==> src/rtl/ula_iterativa.sv <==
// Multi-cycle ALU with a valid/ready request handshake and registered result and flags.
// mul is an iterative shift-add; div/rem is a restoring divider, one step per clock.
//
// state  | meaning
// OCIOSO | idle; Pronto=1; single-cycle ops complete on the accept edge
// CALC   | mul/div/rem iterating; Pronto=0; finishes on the step where the counter hits 0
module ula_iterativa #(
  parameter int WIDTH = 8
) (
  input  logic                 clk,
  input  logic                 rst_n,
  input  logic                 Entrada_Valida,
  output logic                 Pronto,
  input  logic [WIDTH-1:0]     A,
  input  logic [WIDTH-1:0]     B,
  input  logic [3:0]           Sel_Op,
  output logic [2*WIDTH-1:0]   Resultado,
  output logic                 Saida_Valida,
  output logic                 Zero,
  output logic                 Carry,
  output logic                 Overflow,
  output logic                 DivZero,
  output logic                 Erro
);

  localparam int CW = $clog2(WIDTH + 1);

  localparam logic [3:0] OP_ADD  = 4'b0000;
  localparam logic [3:0] OP_SUB  = 4'b0001;
  localparam logic [3:0] OP_MUL  = 4'b0010;
  localparam logic [3:0] OP_QUO  = 4'b0011;
  localparam logic [3:0] OP_REM  = 4'b0100;
  localparam logic [3:0] OP_AND  = 4'b0110;
  localparam logic [3:0] OP_OR   = 4'b0111;
  localparam logic [3:0] OP_NAND = 4'b1000;
  localparam logic [3:0] OP_NOR  = 4'b1001;
  localparam logic [3:0] OP_XOR  = 4'b1010;
  localparam logic [3:0] OP_NOT  = 4'b1011;
  localparam logic [3:0] OP_CMP  = 4'b1100;

  typedef enum logic {OCIOSO, CALC} estado_t;

  estado_t              estado;
  logic [CW-1:0]        cnt;
  logic [3:0]           op_reg;
  logic [2*WIDTH-1:0]   prod;
  logic [WIDTH-1:0]     mcand;
  logic [WIDTH-1:0]     div_rem;
  logic [WIDTH-1:0]     div_q;
  logic [WIDTH-1:0]     divisor;

  logic [WIDTH:0]       sum_ext;
  logic [WIDTH:0]       dif_ext;
  logic [2*WIDTH-1:0]   s_res;
  logic                 s_carry;
  logic                 s_ovf;
  logic                 s_dz;
  logic                 s_err;
  logic                 is_multi;

  logic [WIDTH:0]       mul_sum;
  logic [2*WIDTH-1:0]   prod_nxt;
  logic [WIDTH:0]       div_shift;
  logic [WIDTH:0]       div_trial;
  logic [WIDTH-1:0]     rem_nxt;
  logic [WIDTH-1:0]     q_nxt;
  logic [2*WIDTH-1:0]   calc_res;

  // Single-cycle result path, straight from the live inputs at the accept edge.
  always_comb begin
    sum_ext = {1'b0, A} + {1'b0, B};
    dif_ext = {1'b0, A} - {1'b0, B};
    s_res   = '0;
    s_carry = 1'b0;
    s_ovf   = 1'b0;
    s_dz    = 1'b0;
    s_err   = 1'b0;
    case (Sel_Op)
      OP_ADD: begin
        s_res   = {{(WIDTH-1){1'b0}}, sum_ext};
        s_carry = sum_ext[WIDTH];
        s_ovf   = (A[WIDTH-1] == B[WIDTH-1]) && (sum_ext[WIDTH-1] != A[WIDTH-1]);
      end
      OP_SUB: begin
        s_res   = {{WIDTH{1'b0}}, dif_ext[WIDTH-1:0]};
        s_carry = dif_ext[WIDTH];
        s_ovf   = (A[WIDTH-1] != B[WIDTH-1]) && (dif_ext[WIDTH-1] != A[WIDTH-1]);
      end
      OP_MUL:  s_res = '0;
      OP_QUO: begin
        s_res = {{WIDTH{1'b0}}, {WIDTH{1'b1}}};
        s_dz  = (B == '0);
      end
      OP_REM: begin
        s_res = {{WIDTH{1'b0}}, A};
        s_dz  = (B == '0);
      end
      OP_AND:  s_res = {{WIDTH{1'b0}}, A & B};
      OP_OR:   s_res = {{WIDTH{1'b0}}, A | B};
      OP_NAND: s_res = {{WIDTH{1'b0}}, ~(A & B)};
      OP_NOR:  s_res = {{WIDTH{1'b0}}, ~(A | B)};
      OP_XOR:  s_res = {{WIDTH{1'b0}}, A ^ B};
      OP_NOT:  s_res = {{WIDTH{1'b0}}, ~A};
      OP_CMP: begin
        if (A == B)     s_res = '0;
        else if (A < B) s_res = {{(2*WIDTH-2){1'b0}}, 2'd1};
        else            s_res = {{(2*WIDTH-2){1'b0}}, 2'd2};
      end
      default: s_err = 1'b1;
    endcase
    is_multi = (Sel_Op == OP_MUL) || (((Sel_Op == OP_QUO) || (Sel_Op == OP_REM)) && (B != '0));
  end

  // One iteration step; the final step's output feeds the result register directly.
  always_comb begin
    mul_sum   = {1'b0, prod[2*WIDTH-1:WIDTH]} + (prod[0] ? {1'b0, mcand} : {(WIDTH+1){1'b0}});
    prod_nxt  = {mul_sum, prod[WIDTH-1:1]};
    div_shift = {div_rem, div_q[WIDTH-1]};
    div_trial = div_shift - {1'b0, divisor};
    if (div_trial[WIDTH]) begin
      rem_nxt = div_shift[WIDTH-1:0];
      q_nxt   = {div_q[WIDTH-2:0], 1'b0};
    end else begin
      rem_nxt = div_trial[WIDTH-1:0];
      q_nxt   = {div_q[WIDTH-2:0], 1'b1};
    end
    if (op_reg == OP_MUL)      calc_res = prod_nxt;
    else if (op_reg == OP_QUO) calc_res = {{WIDTH{1'b0}}, q_nxt};
    else                       calc_res = {{WIDTH{1'b0}}, rem_nxt};
  end

  always_ff @(posedge clk or negedge rst_n) begin
    if (!rst_n) begin
      estado       <= OCIOSO;
      cnt          <= '0;
      op_reg       <= '0;
      prod         <= '0;
      mcand        <= '0;
      div_rem      <= '0;
      div_q        <= '0;
      divisor      <= '0;
      Pronto       <= 1'b1;
      Resultado    <= '0;
      Saida_Valida <= 1'b0;
      Zero         <= 1'b1;
      Carry        <= 1'b0;
      Overflow     <= 1'b0;
      DivZero      <= 1'b0;
      Erro         <= 1'b0;
    end else begin
      Saida_Valida <= 1'b0;
      unique case (estado)
        OCIOSO: begin
          if (Entrada_Valida) begin
            if (is_multi) begin
              estado  <= CALC;
              Pronto  <= 1'b0;
              cnt     <= CW'(WIDTH);
              op_reg  <= Sel_Op;
              prod    <= {{WIDTH{1'b0}}, A};
              mcand   <= B;
              div_rem <= '0;
              div_q   <= A;
              divisor <= B;
            end else begin
              Resultado    <= s_res;
              Zero         <= (s_res == '0);
              Carry        <= s_carry;
              Overflow     <= s_ovf;
              DivZero      <= s_dz;
              Erro         <= s_err;
              Saida_Valida <= 1'b1;
            end
          end
        end
        CALC: begin
          prod    <= prod_nxt;
          div_rem <= rem_nxt;
          div_q   <= q_nxt;
          cnt     <= cnt - CW'(1);
          if (cnt == CW'(1)) begin
            estado       <= OCIOSO;
            Pronto       <= 1'b1;
            Resultado    <= calc_res;
            Zero         <= (calc_res == '0);
            Carry        <= 1'b0;
            Overflow     <= 1'b0;
            DivZero      <= 1'b0;
            Erro         <= 1'b0;
            Saida_Valida <= 1'b1;
          end
        end
        default: estado <= OCIOSO;
      endcase
    end
  end

endmodule

==> config.mk <==
export PLATFORM = asap7
export DESIGN_NAME = ula_iterativa
export DESIGN_NICKNAME = d
export VERILOG_FILES = /design/src/rtl/ula_iterativa.sv
export SDC_FILE = /design/constraint.sdc
export NUM_CORES = 1
export LEC_CHECK = 0
export BUFFER_PORTS_ARGS = -buffer_cell BUFx2_ASAP7_75t_R
export CORE_MARGIN = 2.5
export CORE_UTILIZATION = 37
export CORNER = BC
export DETAILED_ROUTE_END_ITERATION = 10
export PLACE_DENSITY_LB_ADDON = 0.08
export SYNTH_ARGS = -nofsm -noshare
export SYNTH_HDL_FRONTEND = slang
export SYNTH_SLANG_ARGS = --single-unit
==> constraint.sdc <==
# times in ps, capacitances in fF
create_clock -name clk -period 435 [get_ports clk]
set_input_delay 87 -clock clk [delete_from_list [all_inputs] [get_ports clk]]
set_output_delay 87 -clock clk [all_outputs]
set_load 1 [all_outputs]
# After elaboration in Yosys (flattened, before gate mapping)
# Index checks and enable logic that the tools add are counted.
[totals]
latchBits = 0
in_bits = 23
ramBits = 0
mem_count = 0
mem_bits_ro = 0
ff_bits = 72
output_inout_bits = 23
[op_classes]
add_sub_neg = 5
muxes = 57
shifts = 0
n_reduce_logical = 16
div = 0
n_bitwise = 7
n_lt_le_gt_ge = 1
multipliers = 0
n_eq_ne = 23
[op_table]
columns = ["op", "count"]
rows = [
  ["$pmux W9 S11", 1],
  ["$mux W16", 6],
  ["$pmux W16 S2", 2],
  ["$mux W8", 7],
  ["$logic_not A16 Y1", 2],
  ["$pmux W8 S2", 2],
  ["$mux W1", 24],
  ["$not A8 Y8", 3],
  ["$eq A4 B4 Y1 const B", 5],
  ["$pmux W1 S2", 10],
  ["$add A8 B8 Y9", 2],
  ["$eq A4 B2 Y1 const B", 4],
  ["$eq A4 B3 Y1 const B", 3],
  ["$reduce_or A12 Y1", 1],
  ["$reduce_and A3 Y1", 3],
  ["$sub A8 B8 Y9", 1],
  ["$sub A9 B8 Y9", 1],
  ["$and A8 B8 Y8", 1],
  ["$eq A4 B1 Y1 const B", 2],
  ["$eq A8 B8 Y1", 1],
  ["$logic_not A8 Y1", 1],
  ["$lt A8 B8 Y1", 1],
  ["$mux W4", 2],
  ["$or A8 B8 Y8", 1],
  ["15 further kinds", 23],
]

# Logic depth before layout (Yosys ltp)
# Gate-level depths: netlist of the first run.
[depth]
word_depth = 8
mapped_depth = 15

# Least setup slack after synthesis of the first run
# OpenSTA, ideal clock, no wires.
[synth_timing]
path_kind = "input port to flip-flop"
start = "in B[0]"
end = "reg Zero"
t_required_ps = 419.4
setup_time_ps = 15.6
arrival_ps = 347.8
cell_stages = 14
path_slack_ps = 71.6
n_path_buf = 1
cell_sequence = "BUFx2 > AND2x2 > FAx1 > INVx1 > FAx1 > XNOR2x2 > NOR2x1 > AO21x1 > AO22x1 > AO21x1 > OR4x1 > OR5x1 > OA21x2 > AOI22x1"
[synth_via]
elab_chain_len = 8
[synth_rtl]
columns = ["item", "line_no", "rtl"]
rows = [
  ["from (decl)", "15", "input logic [WIDTH-1:0] B,"],
  ["$lt A8 B8 Y1", "106", "else if (A < B) s_res = {{(2*WIDTH-2){1'b0}}, 2'd1};"],
  ["$mux W2", "106", ""],
  ["$mux W2", "105", "if (A == B) s_res = '0;"],
  ["$pmux W9 S11", "78", "case (Sel_Op)"],
  ["$logic_not A16 Y1", "167", "Zero <= (s_res == '0);"],
  ["$mux W1", "155", "if (is_multi) begin"],
  ["$mux W1", "154", "if (Entrada_Valida) begin"],
  ["$pmux W1 S2", "152", "unique case (estado)"],
  ["to (signal assigned)", "167", ""],
  ["to (signal assigned)", "185", "Zero <= (calc_res == '0);"],
  ["to (decl)", "19", "output logic Zero,"],
]
# Parallel ways exist; a longest one is shown, timed or not. The select of a mux whose other input is x is not followed.
# A chain may end at the register's enable or synchronous reset.

# Worst setup path in the final report of the first run
[layout_timing]
start = "reg prod[0]"
end = "reg Zero"
[layout_via]
elab_chain_len = 6
[layout_rtl]
columns = ["item", "line_no", "rtl"]
rows = [
  ["from (decl)", "46", "logic [2*WIDTH-1:0] prod;"],
  ["from (signal assigned)", "160", "prod <= {{WIDTH{1'b0}}, A};"],
  ["from (signal assigned)", "177", "prod <= prod_nxt;"],
  ["$mux W8", "116", "mul_sum = {1'b0, prod[2*WIDTH-1:WIDTH]} + (prod[0] ? {1'b0, mcand} : {(WIDTH+1){1'b0}});"],
  ["$add A8 B8 Y9", "116", ""],
  ["$mux W16", "127", "if (op_reg == OP_MUL) calc_res = prod_nxt;"],
  ["$logic_not A16 Y1", "185", ""],
  ["$mux W1", "181", "if (cnt == CW'(1)) begin"],
  ["$pmux W1 S2", "152", ""],
]
# No other way between the ends. The select of a mux whose other input is x is not followed.

==> results of run 1 <==
cell families after synthesis:
| kind of cell | Yosys count | share of synthesized area |
|---|---|---|
| AO/OA/AOI/OAI | 248 | 0.3162 |
| XOR/XNOR | 29 | 0.04890 |
| adder cells (fa/ha/maj) | 24 | 0.03924 |
| buffers and inverters | 144 | 0.09243 |
| flip-flops | 72 | 0.2869 |
| other | 1 | 0.0004598 |
| AND/OR/NAND/NOR | 219 | 0.2158 |
cell usage in the layout, fill, tap and decap left out, drive strengths merged, types with 8 or more instances in the layout:
| cell type | count |
|---|---|
| INV | 89 |
| DFFASRHQN | 72 |
| TIEHI | 72 |
| BUF | 70 |
| AO21 | 61 |
| NAND2 | 49 |
| AND2 | 38 |
| AND3 | 30 |
| OA211 | 28 |
| OA21 | 25 |
| OR3 | 25 |
| NOR2 | 22 |
| AOI21 | 22 |
| OAI22 | 22 |
| OAI21 | 20 |
| AO221 | 17 |
| MAJ | 16 |
| XNOR2 | 16 |
| AO22 | 16 |
| OR2 | 14 |
| XOR2 | 13 |
| AO32 | 13 |
| OR4 | 13 |
| OR5 | 11 |
| AND4 | 9 |
| FA | 8 |
worst reg2reg max path: cells and delay by family, from the launching register on:
family,cells,stage delay [ps]
xor+xnor,1,31
fa+ha+maj,1,25
compound gates,4,65
buf+inv,2,41
flops,1,63
simple gates,5,133
Yosys cell counts, types with 6 or more instances:
library cell   n  area, sq um
OAI22x1       22        3.208
NOR2x1        22        1.925
AO31x2         7        1.633
OA21x2        25        2.552
OR2x2         12        1.050
AND3x1        30        2.624
AOI21x1       22        2.566
XNOR2x2       16        2.566
OR3x1         20        1.750
OR4x1         11        1.123
OR5x1         11        1.283
MAJx2         16        2.100
BUFx3          8       0.6998
BUFx6f         6       0.8748
AO22x1        16        2.100
AO21x1        61        5.336
AND4x1         8       0.8165
NAND2x1       49        4.287
BUFx2         42        3.062
XOR2x2        13        2.085
AO32x1        13        1.516
OA211x2       28        3.266
OAI21x1       20        2.333
FAx1           8        1.633
DFFASRHQNx1   72        27.29
AND2x2        38        3.324
INVx1         83        3.630
AO221x1       17        2.479
metal layers:
layer	global-route usage	up-vias	share of wire	routed length (um)
M1	-	2715	-	-
M2	0.1551	4222	0.38	965
M3	0.1390	463	0.50	1275
M4	0.02301	52	0.097	248
M5	0.01316	0	0.024	60
M6	0	0	0	0
M7	0	-	0	0
through the flow:
step / hold WS, ps / setup WS (ps) / instance area [sq um]
4_1_cts: 38.94 / 63.91 / 102.9
6_report: 38.97 / 62.31 / 102.9
3_5_place_dp: 38.80 / 49.37 / 101.1
2_1_floorplan: 37.16 / 71.57 / 98.23
5_1_grt: 39.79 / 49.09 / 102.9
3_3_place_gp: 38.46 / 52.81 / 101.1
path summary, 6_finish.rpt:
kind | slack [ps] | to | depth (start not counted)
worst max-delay path | 62 | Zero | 13
worst min-delay path | 39 | Resultado[9] | 1
worst max register to register | 62 | Zero | 13
worst min register to register | 39 | Resultado[9] | 1
max in group asynchronous | 293 | div_q[7] | 2
min in group asynchronous | 60 | prod[12] | 1
power by group through the flow:
stage | combinational [uW] | clock [uW] | sequential [uW]
2_1_floorplan | 1390 | 0 | 520
3_3_place_gp | 1500 | 0 | 566
3_5_place_dp | 1510 | 0 | 568
4_1_cts | 1510 | 188 | 561
5_1_grt | 1570 | 196 | 570
6_report | 1510 | 186 | 560
cell type report:
| type | instances | area [sq um] |
|---|---|---|
| Timing Repair Buffer | 58 | 4.476 |
| Clock inverter | 3 | 0.2916 |
| Multi-Input combinational cell | 520 | 58.99 |
| Tap cell | 116 | 3.383 |
| Tie cell | 72 | 3.149 |
| Fill cell | 1330 | 147.4 |
| Sequential cell | 72 | 27.29 |
| Inverter | 86 | 3.805 |
| Clock buffer | 12 | 1.502 |
==> flow_metrics.py, run 1 <==
metrics = {
    "grt": {
        "grt_pass1_wl_um": 3815,
        "grt_overflow": 0,
        "track_usage": 0.06822,
        "grt_pass1_vias": 6599,
        "grt_max_degree": 38,
    },
    "clock_tree": {
        "cts_resized": 0,
        "cts_buffers": 9,
        "clkSlewWorstSetupHoldPaths_ps": 18,
        "tritoncts": "built",
        "root_buffer": "BUFx4",
        "postCtsSetupBuffers": 0,
        "postCtsHoldBufs": 0,
        "clk_latency_ps": 49,
        "cts_buffer_depth": 2,
        "htreeDepth": 3,
        "clock-sinks": 72,
    },
    "sta": {
        "setup_viol": 0,
        "period_minus_slack_ps": 372.7,
        "slew_violations": 0,
        "rsz0062_at_grt": "no",
        "worstMarginPinSlew_ps": 138.1,
        "setup-tns-final_ps": 0,
        "fin_crit_sh": 0.8567,
        "relSlewSlack": 0.5686,
        "fmax_ghz": 2.683,
        "fin_worst_skew_ps": 3.645,
        "final_hold_viol_count": 0,
    },
    "route": {
        "detail-route-antenna-nets": 0,
        "vias": 7452,
        "first_pass_iters": 4,
        "drt_iter0_drc": 228,
        "drc": 0,
        "vias_per_cell": 7.936,
        "wl_per_cell_um": 2.715,
        "drt-total-wl_um": 2549,
    },
    "layout": {
        "drive_above_1_share": 0.3074,
        "instances_no_fill": 939,
        "antenna_cells": 0,
        "layout.nets": 850,
        "syn2layout_area_growth_pct": 8.170,
        "final_core_util": 0.4111,
        "reg.largest.list": "Resultado (16), prod (16)",
    },
    "synth": {
        "syn_inst": 737,
        "ys.flop_type": "DFFASRHQNx1",
        "seq_area_frac_synth": 0.2869,
        "async_flop_share": 1.000,
        "ys_warn_count": 1,
        "synth-seq-cells": 72,
        "syn_area_sq_um": 95.12,
        "avgSynthCellArea_sq_um": 0.1291,
        "synthDistinctLibCells": 47,
    },
    "setup_path": {
        "crit_buf_inv": 2,
        "crit_start": "prod[0]",
        "start_kind": "register",
        "crit_family": "simple AND/OR/NAND/NOR gates",
        "r2r-start": "prod[0]",
        "critical_path_arrival_ps": 406,
        "critPathKind": "register to register",
        "crit_path_max_fanout": 11,
        "end_kind": "register",
        "slowest_stage": "DFFASRHQNx1",
        "slowest_delay_ps": 63,
        "crit_required_ps": 468,
        "crit_chain": "BUFx3 -> OR2x2 -> AND3x1 -> AO21x1 -> OR3x1 -> FAx1 -> XOR2x2 -> INVx1 -> OR5x1 -> AO31x2 -> AO221x1 -> OR4x1 -> AOI22x1",
    },
    "status": {
        "outcome": "finished clean",
    },
    "run": {
        "drv_cap": 0,
    },
    "power_and_ir_drop": {
        "power_density_nw_per_um2": 21890,
        "leakagePower_uw": 0.05547,
        "switching_power_uw": 1024,
        "switching_share": 0.4546,
        "p_comb_frac": 0.669,
        "power_uw": 2252,
        "p_int_uw": 1228,
        "p_clk_frac": 0.082,
        "vdd_drop_max_mv": 8.095,
        "p_seq_frac": 0.249,
    },
    "min_path": {
        "hold_path.class": "register to register",
        "hold_start": "Resultado[9]",
    },
    "place": {
        "io_buffer_count": 45,
        "routabilityCongestion": 0.5743,
        "placed_cells": 924,
        "dp_hpwl_um": 1927,
    },
    "floorplan": {
        "fp.dieH_um": 21.03,
        "die_w_um": 21.03,
        "start_util": 0.3800,
        "ios": 46,
        "die_area_sq_um": 442.4,
        "rows": 58,
        "core_sq_um": 250.3,
    },
}
No activity file was read; power rests on OpenSTA's default activity.
==> run 2: changes to the inputs <==
- ABC_AREA: unset -> 1
==> run 2 against run 1 <==
Against the previous run:
- non-clock buffer count decreased by 8
- combinational power decreased by 12%
- sequential cell count unchanged
- routed wire length decreased by 7.7%
- synthesized cell count increased by 5.4%
- clock skew decreased by 0.30 ps
- highest routed layer unchanged
- maximum frequency increased by 2.5%
- core utilization increased by 0.62 points
- die area about the same
- sequential share of layout area decreased by 0.40 points
==> flow_metrics.py, run 2 <==
metrics = {
    "clock_tree": {
        "cts_buffers": 9,
        "htreeDepth": 3,
        "clkSlewWorstSetupHoldPaths_ps": 19,
        "postCtsSetupBuffers": 0,
        "cts_buffer_depth": 2,
        "postCtsHoldBufs": 0,
        "cts_resized": 0,
        "root_buffer": "BUFx4",
        "clock-sinks": 72,
        "tritoncts": "built",
        "clk_latency_ps": 48,
    },
    "floorplan": {
        "rows": 58,
        "fp.dieH_um": 21.03,
        "start_util": 0.3799,
        "ios": 46,
        "die_w_um": 21.03,
        "die_area_sq_um": 442.3,
        "core_sq_um": 250.3,
    },
    "synth": {
        "synthDistinctLibCells": 43,
        "synth_top_area_share": 0.2870,
        "synth_top_cells_by_area": "DFFASRHQNx1, NOR2x1, NAND2x1",
        "ys.flop_type": "DFFASRHQNx1",
        "synth_top_area_cell": "DFFASRHQNx1",
        "seq_area_frac_synth": 0.2870,
        "ys_warn_count": 1,
        "avgSynthCellArea_sq_um": 0.1224,
        "yosysMostFrequentCell": "INVx1",
        "ys_top_cells_by_count": "INVx1, NOR2x1, NAND2x1",
        "syn_area_sq_um": 95.09,
        "syn_inst": 777,
        "async_flop_share": 1.000,
        "synth-seq-cells": 72,
    },
    "sta": {
        "slew_violations": 0,
        "final_hold_viol_count": 0,
        "setup-tns-final_ps": 0,
        "hold-worst-slack_ps": 38.89,
        "fin_crit_sh": 0.8359,
        "fmax_ghz": 2.750,
        "relSlewSlack": 0.2595,
        "rsz0062_at_grt": "no",
        "worstMarginPinSlew_ps": 237.0,
        "period_minus_slack_ps": 363.6,
        "fin_worst_skew_ps": 3.342,
        "setup_viol": 0,
    },
    "grt": {
        "grt_pass1_vias": 6478,
        "grt_pass1_wl_um": 3608,
        "track_usage": 0.06451,
        "grt_max_degree": 61,
        "grt_overflow": 0,
    },
    "setup_path": {
        "start_kind": "register",
        "critical_path_arrival_ps": 397,
        "crit_required_ps": 469,
        "end_kind": "register",
        "critPathKind": "register to register",
        "crit_path_max_fanout": 11,
    },
    "route": {
        "wl_per_cell_um": 2.351,
        "drc": 0,
        "vias_per_cell": 6.902,
        "drt_iter0_drc": 158,
        "first_pass_iters": 3,
        "vias": 6909,
        "drt-total-wl_um": 2353,
        "detail-route-antenna-nets": 0,
    },
    "place": {
        "placed_cells": 986,
        "routabilityCongestion": 0.5592,
        "io_buffer_count": 45,
        "dp_hpwl_um": 1908,
    },
    "power_and_ir_drop": {
        "leakagePower_uw": 0.05425,
        "power_density_nw_per_um2": 18950,
        "vdd_drop_max_mv": 4.316,
    },
    "layout": {
        "drive_above_1_share": 0.1876,
        "syn2layout_area_growth_pct": 9.843,
        "fillers": 1333,
        "final_cell_mix": "INVx1, NOR2x1, NAND2x1, DFFASRHQNx1, TIEHIx1",
        "instances_no_fill": 1001,
        "layout.nets": 912,
        "final_common_cell": "INVx1",
        "antenna_cells": 0,
        "reg.largest.list": "Resultado (16), prod (16)",
    },
    "min_path": {
        "hold_path.class": "register to register",
    },
    "status": {
        "outcome": "finished clean",
    },
    "run": {
        "drv_cap": 0,
    },
}
[run 2: cell types whose count changed in the layout (fill, tap and decap cells not counted), sizes merged, moves of 23 or more]
cell	change
OA211	-26
INV	+55
AOI21	+25
NAND2	+44
OR3	-23
OAI21	+38
NOR2	+75
[run 2: area by class of cell]
type                            count  area (sq um)  area share
Tie cell                           72         3.149     0.03015
Sequential cell                    72         27.29      0.2613
Inverter                          140         6.299     0.06030
Timing Repair Buffer               50         3.718     0.03559
Tap cell                          116         3.383     0.03238
Multi-Input combinational cell    536         58.95      0.5643
Clock inverter                      4        0.3353    0.003211
Clock buffer                       11         1.327     0.01270
[run 2: power breakdown]
group / internal [uW] / switching [uW] / leakage [uW]
Clock: 80.8 / 95.3 / 0.00131
Combinational: 522 / 805 / 0.0450
Sequential: 364 / 111 / 0.00792
Total: 967 / 1010 / 0.0543
[run 2: worst max-delay path, cell delays in order (launching register included)]
cell         delay (ps)
DFFASRHQNx1          78
NOR2x1               30
XOR2x2               30
NOR2x1               12
NAND3x1              19
AND2x2               19
FAx1                 44
OR3x1                29
AOI21x1              11
NAND2x1               8
OAI21x1              10
NAND2x1               9
NOR3x1               12
NAND2x1               9
NOR2x1                9
NAND2x1               8
AOI21x1               9
[run 2: final timing paths]
path / start / endpoint / slack (ps) / cells after the start
setup / recovery: prod[0] / Zero / 71 / 16
hold / removal: DivZero / DivZero / 39 / 1
setup reg to reg: prod[0] / Zero / 71 / 16
hold reg to reg: DivZero / DivZero / 39 / 1
max in group asynchronous: rst_n / Pronto / 270 / 1
min in group asynchronous: rst_n / prod[14] / 74 / 1
[run 2: through the flow]
step                      cell area, sq um  total power, uW    util  worst slack, ps
after floorplan                      98.20             1652       -            115.2
after global placement               102.8             1811  0.4106            83.31
after detailed placement             102.8             1815  0.4106            78.19
after CTS                            104.5             1992  0.4173            74.00
after global routing                 104.5             2065  0.4173            55.23
final                                104.5             1979  0.4173            71.38
[run 2: metal layers]
| metal | vias up | global-route usage | part of all wire | wire, um |
|---|---|---|---|---|
| M7 | - | 0 | 0 | 0 |
| M6 | 0 | 0 | 0 | 0 |
| M5 | 0 | 0.01343 | 0.023 | 54 |
| M4 | 31 | 0.01983 | 0.083 | 195 |
| M3 | 295 | 0.1261 | 0.47 | 1115 |
| M2 | 3960 | 0.1539 | 0.42 | 988 |
| M1 | 2623 | - | - | - |
[run 2: cells by family (layout without fill, tap and decap cells)]
family	Yosys count	in the layout	share of synthesized area
other	1	72	0.0004600
xor gates and xnor gates	29	29	0.04922
buffers and inverters	168	205	0.09261
adders and majority gates	12	12	0.02269
and+or+nand+nor	263	263	0.2685
DFF	72	72	0.2870
AOI/OAI and AO/OA	232	232	0.2795
